==> config.mk <==
export PLATFORM = ihp-sg13g2
export DESIGN_NAME = l2_port_arbiter
export DESIGN_NICKNAME = d
export VERILOG_FILES = /design/src/rtl/l2_port_arbiter.sv
export SDC_FILE = /design/constraint.sdc
export NUM_CORES = 1
export LEC_CHECK = 0
export ABC_CLOCK_PERIOD_IN_PS = 1500
export BUFFER_PORTS_ARGS = -buffer_cell sg13g2_buf_2
export CAP_MARGIN = 20
export CORE_ASPECT_RATIO = 1.2
export CORE_MARGIN = 25
export CORE_UTILIZATION = 38
export CTS_CLUSTER_DIAMETER = 200
export CTS_CLUSTER_SIZE = 8
export DETAILED_ROUTE_END_ITERATION = 7
export PLACE_DENSITY = 0.94
export SLEW_MARGIN = 20
export SYNTH_ARGS = -nofsm -noshare
export SYNTH_HDL_FRONTEND = slang
export SYNTH_SLANG_ARGS = --single-unit
export TNS_END_PERCENT = 100
==> constraint.sdc <==
create_clock -name clk_i -period 1.5 [get_ports clk_i]
set_input_delay 0.15 -clock clk_i [delete_from_list [all_inputs] [get_ports clk_i]]
set_output_delay 0.15 -clock clk_i [all_outputs]
set_load 0.1 [all_outputs]
==> src/rtl/l2_port_arbiter.sv <==
// l2_port_arbiter
// Shares one single-ported L2 SRAM between two TCDM-style masters:
// master 0 (JTAG debug) and master 1 (SoC core/DMA). Round-robin arbitration
// with a same-cycle grant and a fixed one-cycle response. Requests outside
// the L2 window or not word aligned get an error response and never reach
// the SRAM.
//
// Ports:
//   clk_i, rst_i                 clock, asynchronous active-high reset
//   mN_req_i/addr_i/we_i/be_i/wdata_i   master N request payload
//   mN_gnt_o                     master N grant (combinational)
//   mN_rvalid_o/rdata_o/err_o    master N response, one cycle after grant
//   mem_req_o/addr_o/we_o/be_o/wdata_o  SRAM port
//   mem_rdata_i                  SRAM read data, one cycle after a read
//   conflict_cnt_o               saturating count of both-request cycles
module l2_port_arbiter #(
  parameter logic [31:0] L2_BASE   = 32'h0000_0000,
  parameter int          MEM_WORDS = 4096,
  parameter int          MEM_AW    = $clog2(MEM_WORDS),
  parameter logic [31:0] ERR_RDATA = 32'hBADACCE5
) (
  input  logic              clk_i,
  input  logic              rst_i,
  input  logic              m0_req_i,
  input  logic [31:0]       m0_addr_i,
  input  logic              m0_we_i,
  input  logic [3:0]        m0_be_i,
  input  logic [31:0]       m0_wdata_i,
  output logic              m0_gnt_o,
  output logic              m0_rvalid_o,
  output logic [31:0]       m0_rdata_o,
  output logic              m0_err_o,
  input  logic              m1_req_i,
  input  logic [31:0]       m1_addr_i,
  input  logic              m1_we_i,
  input  logic [3:0]        m1_be_i,
  input  logic [31:0]       m1_wdata_i,
  output logic              m1_gnt_o,
  output logic              m1_rvalid_o,
  output logic [31:0]       m1_rdata_o,
  output logic              m1_err_o,
  output logic              mem_req_o,
  output logic [MEM_AW-1:0] mem_addr_o,
  output logic              mem_we_o,
  output logic [3:0]        mem_be_o,
  output logic [31:0]       mem_wdata_o,
  input  logic [31:0]       mem_rdata_i,
  output logic [15:0]       conflict_cnt_o
);

  // Window size in bytes, kept 33 bits wide so a full 4 GiB window cannot wrap.
  localparam logic [32:0] WIN_BYTES = 33'(MEM_WORDS) << 2;

  // rr_ptr: 0 -> master 0 wins the next conflict, 1 -> master 1 wins.
  logic        rr_ptr_q,     rr_ptr_d;
  logic        resp_valid_q, resp_valid_d;
  logic        resp_owner_q, resp_owner_d;
  logic        resp_err_q,   resp_err_d;
  logic        resp_we_q,    resp_we_d;
  logic [15:0] conflict_cnt_q, conflict_cnt_d;

  logic        gnt0, gnt1, any_gnt, hit;
  logic [31:0] sel_addr, sel_wdata, off;
  logic        sel_we;
  logic [3:0]  sel_be;

  always_comb begin
    gnt0 = ~rst_i & m0_req_i & (~m1_req_i | ~rr_ptr_q);
    gnt1 = ~rst_i & m1_req_i & (~m0_req_i |  rr_ptr_q);
    any_gnt = gnt0 | gnt1;

    sel_addr  = gnt1 ? m1_addr_i  : m0_addr_i;
    sel_we    = gnt1 ? m1_we_i    : m0_we_i;
    sel_be    = gnt1 ? m1_be_i    : m0_be_i;
    sel_wdata = gnt1 ? m1_wdata_i : m0_wdata_i;

    off = sel_addr - L2_BASE;
    hit = ({1'b0, off} < WIN_BYTES) && (sel_addr[1:0] == 2'b00);

    // SRAM side is driven only for a granted in-range access; otherwise idle zeros.
    mem_req_o   = 1'b0;
    mem_addr_o  = '0;
    mem_we_o    = 1'b0;
    mem_be_o    = '0;
    mem_wdata_o = '0;
    if (any_gnt && hit) begin
      mem_req_o   = 1'b1;
      mem_addr_o  = off[MEM_AW+1:2];
      mem_we_o    = sel_we;
      mem_be_o    = sel_be;
      mem_wdata_o = sel_wdata;
    end

    rr_ptr_d = rr_ptr_q;
    if (gnt0)      rr_ptr_d = 1'b1;
    else if (gnt1) rr_ptr_d = 1'b0;

    resp_valid_d = any_gnt;
    resp_owner_d = gnt1;
    resp_err_d   = any_gnt & ~hit;
    resp_we_d    = any_gnt & sel_we;

    conflict_cnt_d = conflict_cnt_q;
    if (m0_req_i && m1_req_i && conflict_cnt_q != 16'hFFFF)
      conflict_cnt_d = conflict_cnt_q + 16'd1;
  end

  always_ff @(posedge clk_i or posedge rst_i) begin
    if (rst_i) begin
      rr_ptr_q       <= 1'b0;
      resp_valid_q   <= 1'b0;
      resp_owner_q   <= 1'b0;
      resp_err_q     <= 1'b0;
      resp_we_q      <= 1'b0;
      conflict_cnt_q <= '0;
    end else begin
      rr_ptr_q       <= rr_ptr_d;
      resp_valid_q   <= resp_valid_d;
      resp_owner_q   <= resp_owner_d;
      resp_err_q     <= resp_err_d;
      resp_we_q      <= resp_we_d;
      conflict_cnt_q <= conflict_cnt_d;
    end
  end

  logic [31:0] resp_rdata;

  always_comb begin
    m0_gnt_o    = gnt0;
    m1_gnt_o    = gnt1;
    m0_rvalid_o = ~rst_i & resp_valid_q & ~resp_owner_q;
    m1_rvalid_o = ~rst_i & resp_valid_q &  resp_owner_q;

    if (resp_err_q)     resp_rdata = ERR_RDATA;
    else if (resp_we_q) resp_rdata = '0;
    else                resp_rdata = mem_rdata_i;

    // Non-owner (and everyone during reset) sees zeros.
    m0_rdata_o = m0_rvalid_o ? resp_rdata : '0;
    m1_rdata_o = m1_rvalid_o ? resp_rdata : '0;
    m0_err_o   = m0_rvalid_o & resp_err_q;
    m1_err_o   = m1_rvalid_o & resp_err_q;

    conflict_cnt_o = conflict_cnt_q;
  end

endmodule

==> impl_metrics.env, run 1 <==
export IMPL_die_y_um=168
export IMPL_switchingPower_uw=1010
export IMPL_wl_per_cell_um=45.1
export IMPL_die_area_um2=25100
export IMPL_critPathRequiredTime_ns=1.35
export IMPL_cts_max_path_buffers=2
export IMPL_metal2_length_um=14600
export IMPL_slew_violations=0
export IMPL_ff2ff_path_depth=4
export IMPL_r2r_slack_ns=0.10
export IMPL_wl_metal4_um=7060
export IMPL_fin_worst_skew_ns=0.00755
export IMPL_p_clk_share_pct=12.2
export IMPL_antenna_found_initial=0
export IMPL_avgSynthCellArea_um2=11.1
export IMPL_seq_power_share_pct=41.2
export IMPL_path_clk_slew_ns=0.05
export IMPL_maxCapViolCount=0
export IMPL_preCtsSetupSlack_ns=-0.126
export IMPL_fmax_mhz=552
export IMPL_dpl_hpwl_um=25300
export IMPL_holdPathStages=3
export IMPL_rsz0062_at_grt="true"
export IMPL_hold_viol=0
export IMPL_drv_fanout=0
export IMPL_path_class="reg2out"
export IMPL_holdPathEnd="resp_we_q"
export IMPL_drive_gt1_share_pct=50.5
export IMPL_fin_ws_ns=-0.311
export IMPL_grt_use_total_pct=17.3
export IMPL_swShare_pct=43.7
export IMPL_total_leakage_power_uw=0.212
export IMPL_routabilityCongestion=0.648
export IMPL_drt_first_pass_iters=5
export IMPL_insertion_delay_ns=0.20
export IMPL_min_path_type="in2reg"
export IMPL_ios=310
export IMPL_grt_ovfl_total=0
export IMPL_arrival_ns=1.66
export IMPL_grt_max_degree=9
export IMPL_cts_tree="built"
export IMPL_layout_common_cells="buf_2 (320), nand2_1 (123), nor2_1 (69), buf_16 (52), buf_1 (51)"
export IMPL_syn_cell_area_um2=4440
export IMPL_startpoint_type="flop"
export IMPL_setup_viol=50
export IMPL_grt_pass1_wl_um=45300
export IMPL_seq_area_frac_synth_pct=23.2
export IMPL_violations="setup timing"
export IMPL_postLayoutCellArea_um2=10500
export IMPL_cp_max_fo=7
export IMPL_rows=30
export IMPL_place_area_um2=9870
export IMPL_p_comb_share_pct=46.7
export IMPL_period_share_pct=121
export IMPL_port_buffers=309
export IMPL_min_from="m1_we_i"
export IMPL_holdBufCountCts=0
export IMPL_dr_wl_metal3_um=15100
export IMPL_vias=5908
export IMPL_reg2reg_to="conflict_cnt_o[12]"
export IMPL_ir_drop_mv=6.61
export IMPL_intPower_uw=1300
export IMPL_areaGrowthSynthToFinish_pct=136
export IMPL_coreArea_um2=11100
export IMPL_ys_ff_latch=21
export IMPL_taps=0
export IMPL_worstReg2RegStart="conflict_cnt_o[8]"
export IMPL_ant_nets=0
export IMPL_clock_sinks=21
export IMPL_die_w_um=149
export IMPL_routed_wl_um=37000
export IMPL_route_detailed_drc=0
export IMPL_final_common_cell="buf_2"
export IMPL_ys_warn_count=1
export IMPL_cp_end_kind="output pin"
export IMPL_syn_inst=401
export IMPL_grt_pass1_vias=5060
export IMPL_num_antenna_cells=0
export IMPL_power_density_nw_per_um2=220
export IMPL_initial_core_util_pct=40.0
export IMPL_drtIter0Drc=1109
export IMPL_viasPerCell=7.20
export IMPL_worstMarginPinSlew_ns=0.361
export IMPL_layout_nets=993
export IMPL_yosysUniqueCellTypes=24
export IMPL_fin_crit_ns=1.81
export IMPL_status="complete, but fails checks"
export IMPL_maxSlewHeadroom_pct=85.6
export IMPL_root_buffer="buf_4"
export IMPL_synth_fp_nets=575
export IMPL_cts_buffers=5
export IMPL_h_tree_depth=2
worst max-delay path by stage:
stage,from,end,cells past startpoint
final,rr_ptr_q,mem_we_o,8
after global routing,rr_ptr_q,mem_we_o,8
after global placement,m0_addr_i[26],mem_addr_o[2],9
after CTS,rr_ptr_q,mem_addr_o[1],9
after detailed placement,m0_addr_i[26],mem_addr_o[1],9
after floorplan,rst_i,mem_be_o[0],8
power groups by stage:
stage               registers, uW  clock network (uW)  logic (uW)
CTS                           933                 259         986
detailed placement            941                   0         976
global placement              930                   0         929
floorplan                    1170                   0         374
global route                  953                 296        1110
finish                        948                 281        1080
worst max-delay path, cell delays in order, from the launching register on:
cell and delay [ns]:
dfrbpq_2 0.20, nand2b_1 0.12, nand2b_2 0.10, buf_1 0.19
buf_1 0.17, nand2_1 0.13, a221oi_1 0.28, buf_2 0.17
buf_16 0.10
area by class of cell:
type,count,area (um^2)
Clock buffer,5,72.6
Clock inverter,3,16.3
Fill cell,230,621
Inverter,8,49.0
Multi-Input combinational cell,332,3090
Sequential cell,21,1030
Timing Repair Buffer,451,6220
logic make-up (layout without fill, tap and decap cells):
logic type	count (synthesis)	after routing	synth area share, %
buffers and inverters	48	467	7.84
multiplexers	5	5	2.04
AO/OA/AOI/OAI	84	84	23.2
AND/OR/NAND/NOR	237	237	41.8
XOR/XNOR	6	6	1.96
flip-flops	21	21	23.2
per-stage QoR:
stage	power [uW]	hold WS, ns	util, %	TNS, ns	cells
floorplan	1540	0.267	-	-18.00	401
global placement	1860	0.277	88.8	-0.401	794
detailed placement	1920	0.292	88.9	-2.08	795
CTS	2180	0.160	91.6	-5.44	813
global route	2360	0.201	94.4	-13.04	820
finish	2300	0.207	94.4	-10.72	820
state kept, by name (all words and copies together) (netlist names):
name,cells
resp_valid_q,1
resp_err_q,1
conflict_cnt_o,16
rr_ptr_q,1
resp_owner_q,1
resp_we_q,1
cells in the mapped netlist:
cell	instances	share of area (%)
nand2_1	123	20
nor4_2	1	0.49
nand3_1	5	1.0
nor2_1	70	11
a22oi_1	1	0.24
a21oi_1	29	5.9
inv_2	1	0.16
dfrbpq_1	21	23
a221oi_1	49	16
nor4_1	11	2.7
xor2_1	3	0.98
buf_2	7	1.4
and2_1	6	1.2
inv_1	7	0.86
xnor2_1	3	0.98
mux2_1	5	2.0
nor2b_1	2	0.41
nor3_1	2	0.41
and4_1	1	0.33
o21ai_1	5	1.0
and3_1	2	0.57
buf_1	33	5.4
nand2b_1	7	1.4
nand4_1	7	1.7
metal layers:
| layer | global-route usage [%] | share of wire [%] | vias up |
|---|---|---|---|
| Metal1 | - | - | 2266 |
| Metal4 | 4.26 | 19 | 50 |
| Metal3 | 24.5 | 41 | 842 |
| Metal2 | 42.7 | 39 | 2750 |
| Metal5 | 0 | 0.69 | - |
what timing repair did:
item / in CTS / in global routing
pin swaps: 26 / 31
gates resized for setup: 29 / 38
setup buffers: 10 / 9
setup endpoints to repair: 51 / 51
Note: power is estimated with default switching activity, not from simulation.
==> run 2: changes to the inputs <==
Settings changed: REMOVE_ABC_BUFFERS from default to 1, SETUP_SLACK_MARGIN from default to 0.1.
==> run 2 against run 1 <==
Net effect:
- the run now fails in global routing
- synthesized cell count unchanged
- area after synthesis unchanged
==> impl_metrics.env, run 2 <==
export IMPL_synthSimpleGateAreaFrac_pct=41.8
export IMPL_dpl_hpwl_um=27300
export IMPL_yosysMostFrequentCell="nand2_1"
export IMPL_cts_buffers=5
export IMPL_syn_inst=401
export IMPL_syn_cell_area_um2=4440
export IMPL_routabilityCongestion=0.693
export IMPL_grt_worst_endpoint="mem_we_o"
export IMPL_synth_top_cells_by_count="nand2_1 (123), nor2_1 (70), a221oi_1 (49)"
export IMPL_clock_sinks=21
export IMPL_synth_compound_area_share_pct=23.2
export IMPL_worstEpCategory="output port"
export IMPL_synth_top_area_share_pct=23.2
export IMPL_muxShareOfSynthArea_pct=2.04
export IMPL_synth_xor_area_share_pct=1.96
export IMPL_stop_stage="global routing"
export IMPL_grt_max_degree=9
export IMPL_status="stopped before the end"
export IMPL_ios=310
export IMPL_holdBufCountCts=0
export IMPL_port_buffers=309
export IMPL_synth_ff_type="dfrbpq_1"
export IMPL_rows=30
export IMPL_h_tree_depth=2
export IMPL_tool_error="[ERROR DPL-0038] Utilization greater than 100%, impossible to legalize"
export IMPL_root_buffer="buf_4"
export IMPL_die_y_um=168
export IMPL_seq_area_frac_synth_pct=23.2
export IMPL_synth_area_leaders="dfrbpq_1 (23%), nand2_1 (20%), a221oi_1 (16%), nor2_1 (11%), a21oi_1 (5.9%)"
export IMPL_cts_max_path_buffers=2
export IMPL_ys_ff_latch=21
export IMPL_yosysUniqueCellTypes=24
export IMPL_ys_warn_count=1
export IMPL_synth_top_cell_by_area="dfrbpq_1"
export IMPL_synth_comb_area_leader="simple AND/OR/NAND/NOR gates"
export IMPL_die_w_um=149
export IMPL_initial_core_util_pct=40.0
export IMPL_avgSynthCellArea_um2=11.1
-- run 2: cell counts after synthesis --
No cell type changed its count.
-- run 2: timing repair --
action / 4_1_cts
endpoints found under the setup margin: 80
setup buffers: 15
pin swaps: 38
gates resized for setup: 33
gates cloned: 0
-- run 2: through the flow --
step	instance area (um^2)	instances	util, %	worst slack, ns
after CTS	10500	824	94.4	-0.184
after floorplan	4140	361	-	-3.26
after detailed placement	10100	801	91.3	-0.114
after global placement	10100	801	91.3	-0.0191
-- run 2: kinds of logic after synthesis --
family / after synthesis
and+or+nand+nor: 237
DFF: 21
AOI/OAI and AO/OA: 84
buffers and inverters: 48
xor gates and xnor gates: 6
muxes: 5
==> run 3: changes to the inputs <==
Settings changed: CORE_ASPECT_RATIO 1.2 to default, CORE_UTILIZATION 38 to 25, CTS_CLUSTER_DIAMETER 200 to default, CTS_CLUSTER_SIZE 8 to default, PLACE_DENSITY 0.94 to default, PLACE_DENSITY_LB_ADDON from default to 0.15, SETUP_SLACK_MARGIN 0.1 to default.
==> run 3 against run 2 <==
Net effect:
- the flow now finishes, with violations (setup timing)
==> impl_metrics.env, run 3 (same netlist as run 1, synthesis figures left out) <==
export IMPL_insertion_delay_ns=0.19
export IMPL_root_buffer="buf_4"
export IMPL_num_antenna_cells=0
export IMPL_coreArea_um2=17000
export IMPL_seq_power_share_pct=42.7
export IMPL_routed_wl_um=25700
export IMPL_drv_fanout=0
export IMPL_h_tree_depth=2
export IMPL_swShare_pct=40.1
export IMPL_fin_tns_setup_ns=-1.72
export IMPL_initial_core_util_pct=26.1
export IMPL_cts_tree="built"
export IMPL_clock_sinks=21
export IMPL_critPathBufInv=6
export IMPL_cts_buffers=5
export IMPL_regArea_um2=1030
export IMPL_slew_violations=0
export IMPL_min_from="m0_we_i"
export IMPL_worstMarginPinSlew_ns=0.283
export IMPL_viasPerCell=5.25
export IMPL_wl_per_cell_um=31.5
export IMPL_final_common_cell="buf_2"
export IMPL_place_area_um2=9930
export IMPL_layout_common_cells="buf_2 (321), nand2_1 (122), nor2_1 (69), buf_16 (58), a221oi_1 (49)"
export IMPL_fin_ws_ns=-0.0836
export IMPL_multi_input_area_um2=3090
export IMPL_path_class="reg2out"
export IMPL_startpoint_type="flop"
export IMPL_grt_pass1_wl_um=35100
export IMPL_worstReg2RegStart="conflict_cnt_o[1]"
export IMPL_die_w_um=183
export IMPL_arrival_ns=1.43
export IMPL_crit_chain="nand2b_1 -> nand2b_2 -> inv_2 -> nand4_1 -> buf_2 -> buf_8 -> buf_16 -> a221oi_1 -> buf_2 -> buf_16"
export IMPL_die_area_um2=33600
export IMPL_drtIter0Drc=236
export IMPL_cp_top_family="buffers and inverters"
export IMPL_violations="setup timing"
export IMPL_preCtsSetupSlack_ns=-0.141
export IMPL_grt_max_degree=9
export IMPL_setup_viol=46
export IMPL_fin_crit_ns=1.58
export IMPL_rsz0062_at_grt="true"
export IMPL_areaGrowthSynthToFinish_pct=139
export IMPL_dpl_hpwl_um=22900
export IMPL_antenna_found_initial=0
export IMPL_status="complete, but fails checks"
export IMPL_route_detailed_drc=0
export IMPL_taps=0
export IMPL_grt_ovfl_total=0
export IMPL_fmax_mhz=631
export IMPL_hold_viol=0
export IMPL_fillers=885
export IMPL_largest_reg_flops=16
export IMPL_min_path_type="in2reg"
export IMPL_power_density_nw_per_um2=203
export IMPL_fin_worst_skew_ns=0.00288
export IMPL_grt_pass1_vias=4380
export IMPL_routabilityCongestion=0.674
export IMPL_total_leakage_power_uw=0.542
export IMPL_cts_max_path_buffers=2
export IMPL_r2r_slack_ns=0.27
export IMPL_drt_first_pass_iters=4
export IMPL_vias=4286
export IMPL_p_clk_share_pct=11.9
export IMPL_cp_end_kind="output pin"
export IMPL_startpoint="rr_ptr_q"
export IMPL_port_buffers=309
export IMPL_die_y_um=183
export IMPL_period_share_pct=106
export IMPL_cp_max_fo=8
export IMPL_switchingPower_uw=866
export IMPL_critPathRequiredTime_ns=1.35
export IMPL_layout_nets=989
export IMPL_ir_drop_mv=5.46
export IMPL_maxCapViolCount=0
export IMPL_drive_gt1_share_pct=51.0
export IMPL_rows=34
export IMPL_ant_nets=0
export IMPL_ios=310
export IMPL_p_comb_share_pct=45.3
export IMPL_grt_use_total_pct=9.64
export IMPL_slowest_stage="dfrbpq_2"
export IMPL_path_clk_slew_ns=0.04
export IMPL_maxSlewHeadroom_pct=88.7
export IMPL_slowest_delay_ns=0.19
export IMPL_intPower_uw=1290
export IMPL_postLayoutCellArea_um2=10600
[run 3: power by group through the flow]
stage	Clock, uW	Combinational (uW)	Sequential [uW]
2_1_floorplan	0	358	1160
4_1_cts	265	973	922
3_5_place_dp	0	964	931
5_1_grt	292	1030	932
3_3_place_gp	0	950	927
6_report	258	979	922
[run 3: layout make-up]
| class | count | area share, % |
|---|---|---|
| clock buffers | 5 | 0.683 |
| inverters | 8 | 0.427 |
| multi-input cells | 332 | 29.1 |
| repair buffers | 447 | 60.0 |
| flip-flops and latches | 21 | 9.70 |
| clock inverters | 3 | 0.154 |
[run 3: stage by stage]
step | hold WS (ns) | total power, uW | std cells | utilization, %
global placement | 0.286 | 1880 | 798 | 58.3
global route | 0.163 | 2260 | 816 | 62.4
floorplan | 0.267 | 1520 | 361 | -
finish | 0.174 | 2160 | 816 | 62.4
CTS | 0.173 | 2160 | 815 | 60.7
detailed placement | 0.295 | 1890 | 798 | 58.3
[run 3: worst register-to-register path, delay by kind of cell, from the launching register on]
family,cells,stage delay [ns]
buffers and inverters,1,0.16
muxes,1,0.14
DFF,1,0.23
and+or+nand+nor,3,0.59
[run 3: final timing paths]
kind | cells past startpoint | endpoint
max in group asynchronous | 4 | conflict_cnt_o[6]
worst min register to register | 1 | conflict_cnt_o[2]
worst min-delay path | 3 | resp_we_q
worst max register to register | 5 | conflict_cnt_o[14]
worst max-delay path | 10 | mem_wdata_o[18]
min in group asynchronous | 3 | rr_ptr_q
[run 3: repair_timing]
item,4_1_cts,5_1_grt
pin swaps,27,29
endpoints found under the setup margin,50,89
hold buffers,0,0
gates cloned,0,0
resized for setup,41,30
setup buffers,9,2
endpoints found under the hold margin,0,0
[run 3: routing by layer]
layer / vias to the layer above / global-route usage [%] / wire (um) / part of all wire (%)
Metal4: 0 / 0.0933 / 427 / 1.7
Metal1: 2253 / - / - / -
Metal5: - / 0 / 0 / 0
Metal3: 82 / 18.8 / 14100 / 55
Metal2: 1951 / 19.7 / 11200 / 43
==> run 4: changes to the inputs <==
Settings changed: CORE_UTILIZATION 25 to 38, MAX_ROUTING_LAYER from default to Metal4.
==> run 4 against run 3 <==
Net effect:
- the flow still finishes with violations (setup timing)
- combinational power increased by 5%
- first-iteration DRC count increased to 3.2 times the previous value
- critical path depth stayed put
- cell area down 0.17%
- sequential share of layout area about the same
- utilization increased by 31 points
- clock power hardly changed
- non-clock buffer count decreased by 3
- flip-flop and latch count did not move
- routed wire length rose by 24%
- via count is 23% higher
==> impl_metrics.env, run 4 (same netlist as run 1, synthesis figures left out) <==
export IMPL_fin_tns_setup_ns=-6.44
export IMPL_layout_common_cells="buf_2 (315), nand2_1 (123), nor2_1 (69), buf_16 (60), a221oi_1 (49)"
export IMPL_ant_nets=0
export IMPL_status="complete, but fails checks"
export IMPL_final_common_cell="buf_2"
export IMPL_vias=5285
export IMPL_power_density_nw_per_um2=209
export IMPL_drv_fanout=0
export IMPL_fin_crit_ns=1.73
export IMPL_hold_viol=0
export IMPL_layout_nets=986
export IMPL_num_antenna_cells=0
export IMPL_drive_gt1_share_pct=50.3
export IMPL_wl_per_cell_um=39.1
export IMPL_die_w_um=158
export IMPL_violations="setup timing"
export IMPL_fin_hold_ws_ns=0.161
export IMPL_ir_drop_mv=8.10
export IMPL_cp_max_fo=7
export IMPL_grt_max_degree=9
export IMPL_initial_core_util_pct=39.0
export IMPL_dpl_cell_count=791
export IMPL_grt_pass1_wl_um=39400
export IMPL_port_buffers=309
export IMPL_clock_sinks=21
export IMPL_arrival_ns=1.58
export IMPL_maxCapViolCount=0
export IMPL_fmax_mhz=578
export IMPL_route_detailed_drc=0
export IMPL_path_class="in2out"
export IMPL_grt_ovfl_total=0
export IMPL_die_area_um2=25000
export IMPL_grt_pass1_vias=4784
export IMPL_root_buffer="buf_4"
export IMPL_insertion_delay_ns=0.19
export IMPL_fin_ws_ns=-0.229
export IMPL_ios=310
export IMPL_post_route_util_pct=93.2
export IMPL_fillers=265
export IMPL_routed_wl_um=31800
export IMPL_drt_first_pass_iters=5
export IMPL_rows=28
export IMPL_areaGrowthSynthToFinish_pct=139
export IMPL_drtIter0Drc=747
export IMPL_min_path_type="in2reg"
export IMPL_cp_end_kind="output pin"
export IMPL_period_share_pct=115
export IMPL_slew_violations=0
export IMPL_dpl_hpwl_um=23300
export IMPL_grt_use_total_pct=20.5
export IMPL_largest_reg_flops=16
export IMPL_fin_worst_skew_ns=0.00367
export IMPL_metal2_length_um=14000
export IMPL_layoutNonFillerInstCount=813
export IMPL_h_tree_depth=2
export IMPL_path_clk_slew_ns=0.04
export IMPL_startpoint="m1_addr_i[30]"
export IMPL_antenna_found_initial=0
export IMPL_dr_wl_metal3_um=14000
export IMPL_cts_max_path_buffers=2
export IMPL_die_y_um=158
export IMPL_wl_metal4_um=3750
export IMPL_maxSlewHeadroom_pct=85.4
export IMPL_coreArea_um2=11400
export IMPL_worstMarginPinSlew_ns=0.367
export IMPL_cts_tree="built"
export IMPL_holdBufCountCts=0
export IMPL_worstReg2RegStart="conflict_cnt_o[0]"
export IMPL_taps=0
export IMPL_startpoint_type="input pin"
export IMPL_rsz0062_at_grt="true"
export IMPL_critPathRequiredTime_ns=1.35
export IMPL_cts_buffers=5
export IMPL_setup_viol=50
export IMPL_min_from="m1_we_i"
export IMPL_routabilityCongestion=0.840
export IMPL_viasPerCell=6.50
export IMPL_total_leakage_power_uw=0.220
## run 4: area by class of cell
class / count / area [um^2] / share of cell area, %
multi-input combinational: 332 / 3080 / 29.0
clock inverter: 3 / 16.3 / 0.154
timing repair buffer: 444 / 6360 / 60.0
inverter: 8 / 45.4 / 0.427
sequential: 21 / 1030 / 9.71
clock buffer: 5 / 72.6 / 0.684
## run 4: where the power goes
group          switching [uW]  total, uW  internal (uW)
clock                     128        257            129
sequential               63.0        928            865
combinational             728       1030            301
total                     919       2210           1290
## run 4: through the flow
step           area (um^2)  setup slack [ns]  total power [uW]
2_1_floorplan         4140             -3.26              1520
3_3_place_gp          9860            0.0128              1860
3_5_place_dp          9860           -0.0773              1900
4_1_cts              10300            -0.130              2160
5_1_grt              10600            -0.259              2290
6_report             10600            -0.229              2210
## run 4: layer usage
layer	GRT usage, %	part of all wire (%)	up-vias
Metal1	-	-	2251
Metal2	36.1	44	2489
Metal3	22.6	44	545
Metal4	2.21	12	0
Metal5	-	0	-
## run 4: what timing repair did
action | in CTS | in global routing
pin swaps | 18 | 25
gates cloned | 0 | 0
setup buffers | 6 | 8
endpoints found under the setup margin | 50 | 58
gates resized for setup | 45 | 29
## run 4: final timing paths
check / end / slack (ns) / depth (start not counted)
setup / recovery: mem_addr_o[7] / -0.23 / 10
hold / removal: resp_we_q / 0.16 / 3
setup reg to reg: conflict_cnt_o[13] / 0.13 / 4
hold reg to reg: conflict_cnt_o[2] / 0.30 / 1
max in group asynchronous: conflict_cnt_o[11] / 0.78 / 4
min in group asynchronous: conflict_cnt_o[2] / 0.42 / 3
## run 4: critical path: stages
cell	delay [ns]
buf_2	0.06
nor4_1	0.22
and2_1	0.17
nand4_1	0.16
buf_4	0.16
buf_8	0.10
buf_8	0.08
a221oi_1	0.22
buf_2	0.16
buf_16	0.10
